===== src/rtl/mult_pkg.sv =====
// -----------------------------------------------------------------------------
// mult_pkg
// Shared definitions for the product accumulator slice.
//   PROD_W  : width of the unsigned product coming from the 4x4 multiplier.
//   state_t : control FSM state encoding used by product_accumulator.
// No ports (package).
// -----------------------------------------------------------------------------
package mult_pkg;

    localparam int PROD_W = 8;

    typedef enum logic [1:0] {
        ST_IDLE  = 2'd0,
        ST_ACCUM = 2'd1,
        ST_HOLD  = 2'd2
    } state_t;

endpackage : mult_pkg


===== src/rtl/acc_add.sv =====
// -----------------------------------------------------------------------------
// acc_add
// ACC_W-bit adder that adds a zero-extended product to the running
// accumulator and reports the carry out of the top bit.
// Build option: when ACC_SATURATE_EN is defined, a carry clamps the result
// to all ones; otherwise the result wraps modulo 2^ACC_W.
// Ports:
//   i_acc    [ACC_W-1:0]  current accumulator value
//   i_prod   [PROD_W-1:0] unsigned product to add
//   o_sum    [ACC_W-1:0]  new accumulator value (wrapped or clamped)
//   o_carry               carry out of bit ACC_W-1
// -----------------------------------------------------------------------------
module acc_add
    import mult_pkg::*;
#(
    parameter int ACC_W = 12
) (
    input  logic [ACC_W-1:0]  i_acc,
    input  logic [PROD_W-1:0] i_prod,
    output logic [ACC_W-1:0]  o_sum,
    output logic              o_carry
);

    logic [ACC_W:0]   w_full;
    logic [ACC_W-1:0] w_raw;

    assign w_full  = {1'b0, i_acc} + (ACC_W + 1)'(i_prod);
    assign w_raw   = w_full[ACC_W-1:0];
    assign o_carry = w_full[ACC_W];

`ifdef ACC_SATURATE_EN
    // Once clamped at all ones, any later non-zero product carries again and
    // zero products leave the value unchanged, so the clamp persists.
    assign o_sum = o_carry ? {ACC_W{1'b1}} : w_raw;
`else
    assign o_sum = w_raw;
`endif

endmodule : acc_add


===== src/rtl/product_accumulator.sv =====
// -----------------------------------------------------------------------------
// product_accumulator
// Sums a batch of 8-bit products into an ACC_W-bit accumulator. A batch ends
// on in_last or after MAX_TERMS terms; the result is then held on
// sum/cnt/ovf with out_valid until the downstream takes it with out_ready.
// Build option: ACC_SATURATE_EN (see acc_add) selects clamp-on-overflow
// instead of wrap-around; ovf is sticky per batch in both builds.
//
// state    | meaning
// ---------+-------------------------------------------------------------
// ST_IDLE  | waiting for first term of a batch, in_ready=1
// ST_ACCUM | batch open, adding terms, in_ready=1
// ST_HOLD  | result held, out_valid=1, in_ready=0
//
// Ports:
//   clk        clock, rising edge
//   rst        synchronous active-high reset
//   p          [7:0] unsigned product
//   in_valid   p/in_last valid
//   in_last    current term closes the batch
//   in_ready   term accepted when in_valid && in_ready
//   sum        [ACC_W-1:0] batch sum (registered)
//   cnt        [$clog2(MAX_TERMS+1)-1:0] terms in batch
//   ovf        sticky overflow flag for the batch
//   out_valid  result held on sum/cnt/ovf
//   out_ready  downstream consumes the result
// -----------------------------------------------------------------------------
module product_accumulator
    import mult_pkg::*;
#(
    parameter int ACC_W     = 12,
    parameter int MAX_TERMS = 16,
    localparam int CNT_W    = $clog2(MAX_TERMS + 1)
) (
    input  logic              clk,
    input  logic              rst,
    input  logic [PROD_W-1:0] p,
    input  logic              in_valid,
    input  logic              in_last,
    output logic              in_ready,
    output logic [ACC_W-1:0]  sum,
    output logic [CNT_W-1:0]  cnt,
    output logic              ovf,
    output logic              out_valid,
    input  logic              out_ready
);

    localparam logic [CNT_W-1:0] MAX_CNT = CNT_W'(MAX_TERMS);

    state_t           r_state;
    logic [ACC_W-1:0] r_acc;
    logic [CNT_W-1:0] r_cnt;
    logic             r_ovf;
    logic             r_in_ready;
    logic             r_out_valid;

    logic             w_accept;
    logic [ACC_W-1:0] w_add_sum;
    logic             w_add_carry;
    logic [CNT_W-1:0] w_cnt_inc;
    logic             w_close_first;
    logic             w_close_accum;

    acc_add #(
        .ACC_W (ACC_W)
    ) u_acc_add (
        .i_acc   (r_acc),
        .i_prod  (p),
        .o_sum   (w_add_sum),
        .o_carry (w_add_carry)
    );

    assign w_accept  = in_valid && r_in_ready;
    assign w_cnt_inc = r_cnt + CNT_W'(1);

    // A single-term batch size closes on the very first term.
    assign w_close_first = in_last || (MAX_TERMS == 1);
    assign w_close_accum = in_last || (w_cnt_inc == MAX_CNT);

    always_ff @(posedge clk) begin
        if (rst) begin
            r_state     <= ST_IDLE;
            r_acc       <= '0;
            r_cnt       <= '0;
            r_ovf       <= 1'b0;
            r_in_ready  <= 1'b1;
            r_out_valid <= 1'b0;
        end else begin
            case (r_state)
                ST_IDLE: begin
                    if (w_accept) begin
                        r_acc <= ACC_W'(p);
                        r_cnt <= CNT_W'(1);
                        r_ovf <= 1'b0;
                        if (w_close_first) begin
                            r_state     <= ST_HOLD;
                            r_in_ready  <= 1'b0;
                            r_out_valid <= 1'b1;
                        end else begin
                            r_state <= ST_ACCUM;
                        end
                    end
                end

                ST_ACCUM: begin
                    if (w_accept) begin
                        r_acc <= w_add_sum;
                        r_cnt <= w_cnt_inc;
                        r_ovf <= r_ovf | w_add_carry;
                        if (w_close_accum) begin
                            r_state     <= ST_HOLD;
                            r_in_ready  <= 1'b0;
                            r_out_valid <= 1'b1;
                        end
                    end
                end

                ST_HOLD: begin
                    if (out_ready) begin
                        r_state     <= ST_IDLE;
                        r_in_ready  <= 1'b1;
                        r_out_valid <= 1'b0;
                    end
                end

                default: begin
                    r_state     <= ST_IDLE;
                    r_in_ready  <= 1'b1;
                    r_out_valid <= 1'b0;
                end
            endcase
        end
    end

    assign in_ready  = r_in_ready;
    assign out_valid = r_out_valid;
    assign sum       = r_acc;
    assign cnt       = r_cnt;
    assign ovf       = r_ovf;

endmodule : product_accumulator


===== config.mk =====
export PLATFORM = ihp-sg13g2
export DESIGN_NAME = product_accumulator
export DESIGN_NICKNAME = d
export VERILOG_FILES = /design/src/rtl/mult_pkg.sv /design/src/rtl/acc_add.sv /design/src/rtl/product_accumulator.sv
export SDC_FILE = /design/constraint.sdc
export NUM_CORES = 1
export LEC_CHECK = 0
export BUFFER_PORTS_ARGS = -buffer_cell sg13g2_buf_2
export CORE_MARGIN = 30
export CORE_UTILIZATION = 40
export DETAILED_ROUTE_END_ITERATION = 10
export PLACE_DENSITY = 0.66
export SLEW_MARGIN = 20
export SYNTH_ARGS = -nofsm -noshare
export SYNTH_HDL_FRONTEND = slang
export SYNTH_SLANG_ARGS = --single-unit

===== constraint.sdc =====
create_clock -name clk -period 2.7 [get_ports clk]
set_clock_uncertainty 0.05 [all_clocks]
set_input_delay 0.27 -clock clk [delete_from_list [all_inputs] [get_ports clk]]
set_output_delay 0.27 -clock clk [all_outputs]
set_load 0.005 [all_outputs]

==> results of run 1 <==
==> layout make-up <==
| class | instances | area (µm²) | share of cell area |
|---|---|---|---|
| multi-input cells | 174 | 1707 | 0.4947 |
| flip-flops and latches | 22 | 1078 | 0.3123 |
| repair buffers | 42 | 362.9 | 0.1052 |
| tie cells | 22 | 159.7 | 0.04627 |
| clock buffers | 5 | 72.58 | 0.02103 |
| inverters | 11 | 59.88 | 0.01735 |
| clock inverters | 2 | 10.89 | 0.003155 |
==> worst register-to-register path, delay by kind of cell, from the launching register on <==
kind	cells	stage delay, ns
AO/OA/AOI/OAI	4	0.81
AND/OR/NAND/NOR	2	0.30
flip-flops	1	0.27
==> cell families (layout without fill, tap and decap cells) <==
group / after synthesis / in the layout / share of synthesized area
buffers and inverters: 18 / 60 / 0.05583
and+or+nand+nor: 97 / 97 / 0.2847
other: 1 / 22 / 0.002454
DFF: 22 / 22 / 0.3644
xor gates and xnor gates: 8 / 8 / 0.03927
muxes: 3 / 3 / 0.01841
AOI/OAI and AO/OA: 66 / 66 / 0.2349
==> stage by stage <==
stage / setup WS [ns] / utilization / hold WS (ns) / power, W
floorplan: 1.309 / - / 0.2276 / 0.0005683
global placement: 1.014 / 0.4740 / 0.2326 / 0.0006120
detailed placement: 0.9743 / 0.4740 / 0.2362 / 0.0006120
CTS: 1.152 / 0.4857 / 0.2076 / 0.0007609
global route: 0.9821 / 0.4857 / 0.2118 / 0.0007928
finish: 1.145 / 0.4857 / 0.2155 / 0.0007531
==> worst min path at each step <==
stage / from / endpoint
2_1_floorplan: ovf / ovf
3_3_place_gp: ovf / ovf
3_5_place_dp: ovf / ovf
4_1_cts: rst / r_state[1]
5_1_grt: rst / out_valid
6_report: rst / r_state[1]
==> power by group through the flow <==
stage	clock (W)	combinational, W	sequential (W)
global route	0.000167	0.000151	0.000475
finish	0.000147	0.000133	0.000473
floorplan	0	0.0000911	0.000477
CTS	0.000154	0.000133	0.000473
detailed placement	0	0.000133	0.000479
global placement	0	0.000133	0.000479
==> state kept, by name, summed over array words and instances (netlist names) <==
signal     count
sum           12
cnt            5
r_state        2
in_ready       1
out_valid      1
ovf            1
==> layout by cell type (no fill, tap or decap), drive strengths merged <==
cell type and instances:
nor2b 1, nand4 5, a21o 7, and2 6
xor2 5, nand3 9, and4 3, tiehi 22
inv 13, dfrbpq 22, buf 47, nand2 23
nand3b 1, mux2 3, nor2 28, or2 4
nor3 10, a21oi 14, xnor2 3, a22oi 6
and3 2, nor4 2, or3 3, o21ai 29
a221oi 10
==> Yosys cell counts, drive strengths merged <==
| cell | count | area, µm² |
|---|---|---|
| nor2b | 1 | 9.072 |
| dfrbpq | 22 | 1078 |
| nand3 | 9 | 81.65 |
| nand4 | 5 | 54.43 |
| tiehi | 1 | 7.258 |
| or2 | 4 | 38.10 |
| and4 | 3 | 45.36 |
| nor3 | 10 | 90.72 |
| nor2 | 28 | 203.2 |
| a21o | 7 | 88.91 |
| a221oi | 10 | 145.2 |
| mux2 | 3 | 54.43 |
| nand3b | 1 | 12.70 |
| xnor2 | 3 | 43.55 |
| and2 | 6 | 54.43 |
| or3 | 3 | 38.10 |
| a21oi | 14 | 132.5 |
| xor2 | 5 | 72.58 |
| a22oi | 6 | 65.09 |
| nor4 | 2 | 21.77 |
| o21ai | 29 | 263.1 |
| and3 | 2 | 25.40 |
| inv | 11 | 59.88 |
| nand2 | 23 | 166.9 |
| buf | 7 | 105.2 |
==> per-layer routing <==
layer / share of wire / GRT usage
Metal2: 0.52 / 0.1001
Metal3: 0.46 / 0.06955
Metal4: 0.020 / 0
Metal5: 0.00096 / 0
==> results.json, run 1 <==
{
  "status": "completed",
  "dp_hpwl_um": 5001,
  "critical-path-slowest-cell": "a221oi_1",
  "startpoint": "p[4]",
  "grt_pass1_vias": 1718,
  "required_ns": 2.72,
  "postCtsHoldBufs": 0,
  "finalSetupViolations": 0,
  "wl_um": 6275,
  "yosys_warnings": 1,
  "power.internal_w": 0.0005822,
  "taps": 0,
  "reg2regPathDepth": 6,
  "cp-end-kind": "register",
  "syn-instance-count": 215,
  "clkPwrFrac": 0.195,
  "path_buf_inv": 2,
  "ys_seq_area_frac": 0.3644,
  "ios": 33,
  "hold_viol": 0,
  "crit_path_start_kind": "input port",
  "wl_per_cell_um": 22.57,
  "finalCritPeriodShare": 0.5760,
  "clockBufferDepth": 2,
  "ant_nets": 0,
  "crit_chain": "buf_2 -> buf_1 -> a22oi_1 -> and2_1 -> a221oi_1 -> a21oi_2 -> or3_1 -> a21oi_1",
  "dr_total_vias": 1659,
  "dr_wl_metal4_um": 123,
  "area_growth_pct": 16.69,
  "cts_tree": "done",
  "ir_drop_uv": 2284,
  "cp_num_cells": 8,
  "clkSlewWorstSetupHoldPaths_ns": 0.05,
  "max-cap-violations": 0,
  "layout.nets": 291,
  "n_fill_cell": 460,
  "core_um2": 7105,
  "dp_cells": 271,
  "drt_iter0_drc": 149,
  "layout.cells.non_filler": 278,
  "tns_ns": 0,
  "n_antenna_cell": 0,
  "worst_pin_slew_ns": 0.4268,
  "syn_area_per_cell_um2": 13.76,
  "wl_metal2_um": 3270,
  "power_per_cell_area_nw_per_um2": 218.2,
  "remaining_drc_errors": 0,
  "fanout_violations": 0,
  "antenna_found_initial": 0,
  "drive_gt1_frac": 0.1439,
  "placementRows": 22,
  "first_pass_iters": 4,
  "dpl_cell_area_um2": 3368,
  "worstHoldPathCells": 2,
  "gp_congestion": 0.4994,
  "netSwitchingPower_w": 0.0001707,
  "slew_viol_final": 0,
  "post-cts-setup-buffer-count": 0,
  "slew_headroom": 0.8298,
  "crit_type": "in -> reg",
  "worst_ep_arrival_time_ns": 1.57,
  "ctsRootBufferMaster": "buf_4",
  "rsz0062_at_grt": "false",
  "crit_path_end": "sum[8]",
  "cts_resized": 0,
  "p_leak_nw": 235.3,
  "r2r-start": "sum[3]",
  "cts_made_buffers": 5,
  "p_seq_frac": 0.629,
  "ys_types": 30,
  "initial_utilization": 0.4162,
  "r2r_slack_ns": 1.15,
  "wl_metal3_um": 2875,
  "fp.dieH_um": 146.0,
  "dieArea_um2": 21310,
  "synth_seq_cells": 22,
  "syn_area_um2": 2957,
  "worstHoldPathType": "in -> reg",
  "power_frac_comb": 0.176,
  "crit_family": "compound AO/OA/AOI/OAI gates",
  "design_area_um2": 3451,
  "cp_max_fo": 6,
  "track_usage": 0.04159,
  "fmax_mhz": 643.0,
  "numPortBuffers": 32,
  "htree_levels": 2,
  "clk_latency_ns": 0.19,
  "clock_sinks": 22,
  "period_minus_slack_ns": 1.555,
  "grt_max_degree": 9,
  "power.share.switching": 0.2266,
  "vias_per_cell": 5.968,
  "grt-ovfl-total": 0,
  "grt_pass1_wl_um": 10350,
  "die_w_um": 146.0,
  "r2r_end": "sum[8]",
  "slowest_delay_ns": 0.36
}
(Power assumes the default switching activity.)
==> run 2, diff against run 1 <==
- PLACE_DENSITY: 0.66 -> 0.69
- clock period: 2.7 -> 1.29 ns (I/O delays scaled with it)
==> run 2 against run 1 <==
  * Worst hold slack got worse by 0.14 ns
  * Worst setup slack worse by 1.1 ns
  * Routed wire length increased by 3.2%
  * Clock-buffer cell count unchanged
  * Cell area rose by 5.6%
  * Register-to-register slack got worse by 1.1 ns
  * Sequential share of layout area shrank 1.5 points
==> results.json, run 2 (synthesized netlist as in run 1, its figures left out) <==
{
  "status": "completed",
  "ctsRootBufferMaster": "buf_4",
  "first_pass_iters": 4,
  "fanout_violations": 0,
  "numPortBuffers": 32,
  "fmax_mhz": 795.6,
  "path_buf_inv": 1,
  "final_common_cell": "buf_2",
  "worst_ep_arrival_time_ns": 1.27,
  "drive_gt1_frac": 0.1706,
  "grt-ovfl-total": 0,
  "grt_pass1_vias": 1790,
  "n_fill_cell": 472,
  "crit_path_start_kind": "register",
  "drt_iter0_drc": 73,
  "clockBufferDepth": 2,
  "largest_register_ffs": 12,
  "period_minus_slack_ns": 1.257,
  "cp_max_fo": 6,
  "dp_hpwl_um": 5179,
  "multiInputGateArea_um2": 1718,
  "taps": 0,
  "tns_ns": 0,
  "max-cap-violations": 0,
  "final_cell_mix": "buf_2 (37), o21ai_1 (29), nor2_1 (27)",
  "required_ns": 1.31,
  "slowest_delay_ns": 0.21,
  "finalCritPeriodShare": 0.9743,
  "dp_cells": 287,
  "clkSlewWorstSetupHoldPaths_ns": 0.05,
  "ir_drop_uv": 3366,
  "remaining_drc_errors": 0,
  "ios": 33,
  "area_growth_pct": 23.19,
  "hold_viol": 0,
  "worst_pin_slew_ns": 0.2054,
  "slew_headroom": 0.9181,
  "layout.nets": 312,
  "antenna_found_initial": 0,
  "gp_congestion": 0.4953,
  "die_w_um": 146.0,
  "ant_nets": 0,
  "slew_viol_final": 0,
  "crit_chain": "a22oi_1 -> or2_1 -> a221oi_1 -> buf_2 -> a21oi_2 -> or3_1 -> a21oi_1",
  "critical-path-slowest-cell": "dfrbpq_2",
  "layout.cells.non_filler": 299,
  "grt_pass1_wl_um": 10360,
  "regArea_um2": 1081,
  "fp.dieH_um": 146.0,
  "cp-end-kind": "register",
  "clk_latency_ns": 0.19,
  "vias_per_cell": 5.749,
  "finalSetupViolations": 0,
  "grt_max_degree": 9,
  "rsz0062_at_grt": "true",
  "postCtsHoldBufs": 0,
  "power_per_cell_area_nw_per_um2": 441.7,
  "htree_levels": 2,
  "p_leak_nw": 220.8,
  "hold_ws_ns": 0.07985,
  "cts_tree": "done",
  "core_um2": 7105,
  "post-route-util": 0.5128,
  "wl_um": 6478,
  "initial_utilization": 0.4162,
  "worstHoldPathType": "in -> reg",
  "placementRows": 22,
  "dpl_cell_area_um2": 3491,
  "crit_type": "reg -> reg",
  "dieArea_um2": 21310,
  "clock_sinks": 22,
  "track_usage": 0.04177,
  "n_antenna_cell": 0,
  "dr_total_vias": 1719,
  "crit_family": "compound AO/OA/AOI/OAI gates",
  "design_area_um2": 3643,
  "wl_per_cell_um": 21.67,
  "cts_made_buffers": 5
}
-- run 2: changes by cell type in the layout (fill, tap and decap cells not counted), moves of 2 or more --
cell and change:
buf_2 +5, nand2_1 -2, dfrbpq_1 -2, buf_1 +15, dfrbpq_2 +2, nand2_2 +2
-- run 2: per-layer routing --
metal   up-vias  global-route usage  wire length (µm)
Metal5        -                   0                 0
Metal1      940                   -                 -
Metal4        0                   0                93
Metal2      764              0.1001              3514
Metal3       15             0.07020              2871
-- run 2: power by group --
part | internal (W) | switching [W]
Sequential | 0.000964 | 0.0000233
Combinational | 0.000128 | 0.000186
Clock | 0.000148 | 0.000160
Total | 0.00124 | 0.000369
-- run 2: through the flow --
step	power [W]	setup slack (ns)
after detailed placement	0.001297	0.009090
after floorplan	0.001190	-0.01705
after CTS	0.001608	0.01021
after global placement	0.001294	0.01178
after global routing	0.001684	-0.04001
final	0.001609	0.03309
-- run 2: worst register-to-register path, stage by stage, from the launching register on --
cell,delay (ns)
dfrbpq_2,0.21
a22oi_1,0.09
or2_1,0.13
a221oi_1,0.17
buf_2,0.16
a21oi_2,0.12
or3_1,0.16
a21oi_1,0.06
-- run 2: final timing paths --
check                           startpoint          to  slack (ns)  depth (start not counted)
worst max-delay path                sum[1]      sum[8]        0.03                          7
worst min-delay path                   rst  r_state[0]        0.08                          2
worst max register to register      sum[1]      sum[8]        0.03                          7
worst min register to register         ovf         ovf        0.24                          2
-- run 2: layout make-up --
class | count | share of cell area
Multi-Input combinational cell | 174 | 0.4716
Sequential cell | 22 | 0.2968
Timing Repair Buffer | 63 | 0.1484
Tie cell | 22 | 0.04382
Clock buffer | 5 | 0.01992
Inverter | 11 | 0.01643
Clock inverter | 2 | 0.002988
-- run 2: what timing repair did --
item                                    in CTS  in global routing
gates resized for setup                      1                  7
setup buffers                                0                  5
pin swaps                                    2                 15
endpoints found under the setup margin       1                 10
==> run 3, diff against run 2 <==
- CELL_PAD_IN_SITES_DETAIL_PLACEMENT: default -> 0
- CELL_PAD_IN_SITES_GLOBAL_PLACEMENT: default -> 1
- CORE_UTILIZATION: 40 -> 39
- PLACE_DENSITY: 0.69 -> 0.83
==> run 3 against run 2 <==
  * Worst hold slack got worse by 0.041 ns
  * Utilization decreased by 0.19 points
  * Sequential cell count unchanged
  * Sequential power about the same
  * Combinational power increased by 2%
  * Critical endpoint is now sum[7]
  * Fmax increased by 1.1%
  * Worst setup slack improved by 0.014 ns
  * Highest routed layer unchanged
  * Die area increased by 1.5%
  * Clock power about the same
  * Critical path depth unchanged
==> results.json, run 3 (synthesized netlist as in run 1, its figures left out) <==
{
  "crit_chain": "a22oi_1 -> and2_1 -> a221oi_1 -> buf_2 -> a221oi_1 -> and4_1 -> nor3_1",
  "dp_hpwl_um": 5401,
  "crit_top_cell": "a221oi_1",
  "power.share.switching": 0.2282,
  "htree_levels": 2,
  "n_fill_cell": 457,
  "track_usage": 0.04190,
  "grt_max_degree": 9,
  "post-route-util": 0.5109,
  "crit_path_start_kind": "register",
  "worstHoldPathType": "in -> reg",
  "grt_pass1_wl_um": 10510,
  "netSwitchingPower_w": 0.0003674,
  "rsz0062_at_grt": "true",
  "dieArea_um2": 21630,
  "remaining_drc_errors": 0,
  "taps": 0,
  "ctsRootBufferMaster": "buf_4",
  "antenna_found_initial": 0,
  "cp_max_fo": 6,
  "power_per_cell_area_nw_per_um2": 438.7,
  "clk_latency_ns": 0.19,
  "n_antenna_cell": 0,
  "die_w_um": 147.1,
  "fp.dieH_um": 147.1,
  "cp-end-kind": "register",
  "numPortBuffers": 32,
  "hold_viol": 0,
  "path_buf_inv": 1,
  "core_um2": 7185,
  "final_cell_mix": "buf_2 (36), buf_1 (33), o21ai_1 (29)",
  "gp_congestion": 0.4943,
  "crit_type": "reg -> reg",
  "period_minus_slack_ns": 1.243,
  "finalSetupViolations": 0,
  "required_ns": 1.32,
  "cts_made_buffers": 5,
  "drive_gt1_frac": 0.1639,
  "largest_register_ffs": 12,
  "fmax_mhz": 804.7,
  "finalCritPeriodShare": 0.9633,
  "grt-ovfl-total": 0,
  "hold_ws_ns": 0.03891,
  "critical-path-slowest-cell": "dfrbpq_2",
  "fanout_violations": 0,
  "grt_pass1_vias": 1754,
  "final_common_cell": "buf_2",
  "dr_total_vias": 1726,
  "ir_drop_uv": 4630,
  "clockBufferDepth": 2,
  "wl_um": 6592,
  "clkPwrFrac": 0.189,
  "worst_pin_slew_ns": 0.2012,
  "max-cap-violations": 0,
  "initial_utilization": 0.4116,
  "ant_nets": 0,
  "slew_headroom": 0.9198,
  "area_growth_pct": 24.11,
  "power_frac_comb": 0.199,
  "placementRows": 22,
  "p_seq_frac": 0.612,
  "power_w": 0.001610,
  "cts_tree": "done",
  "ios": 33,
  "clkSlewWorstSetupHoldPaths_ns": 0.05,
  "layout.nets": 318,
  "worst_ep_arrival_time_ns": 1.27,
  "status": "completed",
  "crit_family": "compound AO/OA/AOI/OAI gates",
  "wl_per_cell_um": 21.61,
  "power.internal_w": 0.001242,
  "clock_sinks": 22,
  "vias_per_cell": 5.659,
  "first_pass_iters": 4,
  "slowest_delay_ns": 0.21,
  "slew_viol_final": 0,
  "drt_iter0_drc": 91,
  "p_leak_nw": 229.9
}
## run 3: cell types whose count changed in the layout (fill, tap and decap cells not counted)
cell,change
buf_1,+8
buf_2,-1
buf_8,-1
dfrbpq_1,-1
dfrbpq_2,+1
nand2_1,+1
nand2_2,-1
nor2_1,-1
nor2_2,+1
## run 3: path summary, 6_finish.rpt
check | start | to | slack [ns] | cells after the start
worst max-delay path | sum[4] | sum[7] | 0.05 | 7
worst min-delay path | rst | r_state[0] | 0.04 | 2
worst max register to register | sum[4] | sum[7] | 0.05 | 7
worst min register to register | ovf | ovf | 0.24 | 2
## run 3: per-stage QoR
step	instances	setup WS (ns)	TNS, ns	area [µm²]
after global placement	293	0.04154	0	3533
after floorplan	236	-0.01705	-0.06400	3112
after global routing	305	-0.01266	-0.01266	3671
after detailed placement	293	0.03795	0	3533
final	305	0.04736	0	3671
after CTS	300	0.01384	0	3616
## run 3: per-layer routing
metal,part of all wire,wire [µm],track usage,vias to the layer above
Metal1,-,-,-,947
Metal2,0.52,3416,0.1018,740
Metal3,0.46,3000,0.06928,39
Metal4,0.027,175,0,0
Metal5,0,0,0,-
## run 3: timing repair
item | 4_1_cts | 5_1_grt
setup endpoints to repair | 0 | 9
resized for setup | 0 | 5
setup buffers | 0 | 5
hold buffers | 0 | 0
## run 3: final cells by class
class                           instances  area, µm²  share of cell area
Clock buffer                            5      72.58             0.01977
Multi-Input combinational cell        174       1718              0.4681
Clock inverter                          2      10.89            0.002966
Sequential cell                        22       1083              0.2951
Timing Repair Buffer                   69      566.1              0.1542
Tie cell                               22      159.7             0.04350
Inverter                               11      59.88             0.01631
## run 3: worst register-to-register path: stages, from the launching register on
cell and delay (ns):
dfrbpq_2 0.21, a22oi_1 0.12, and2_1 0.12, a221oi_1 0.06
buf_2 0.12, a221oi_1 0.20, and4_1 0.20, nor3_1 0.04
## run 3: power by group through the flow
| stage | combinational (W) | sequential (W) | clock [W] |
|---|---|---|---|
| 6_report | 0.000320 | 0.000985 | 0.000305 |
| 5_1_grt | 0.000358 | 0.000988 | 0.000341 |
| 4_1_cts | 0.000310 | 0.000983 | 0.000323 |
| 3_5_place_dp | 0.000309 | 0.000996 | 0 |
| 3_3_place_gp | 0.000306 | 0.000996 | 0 |
| 2_1_floorplan | 0.000191 | 0.000999 | 0 |
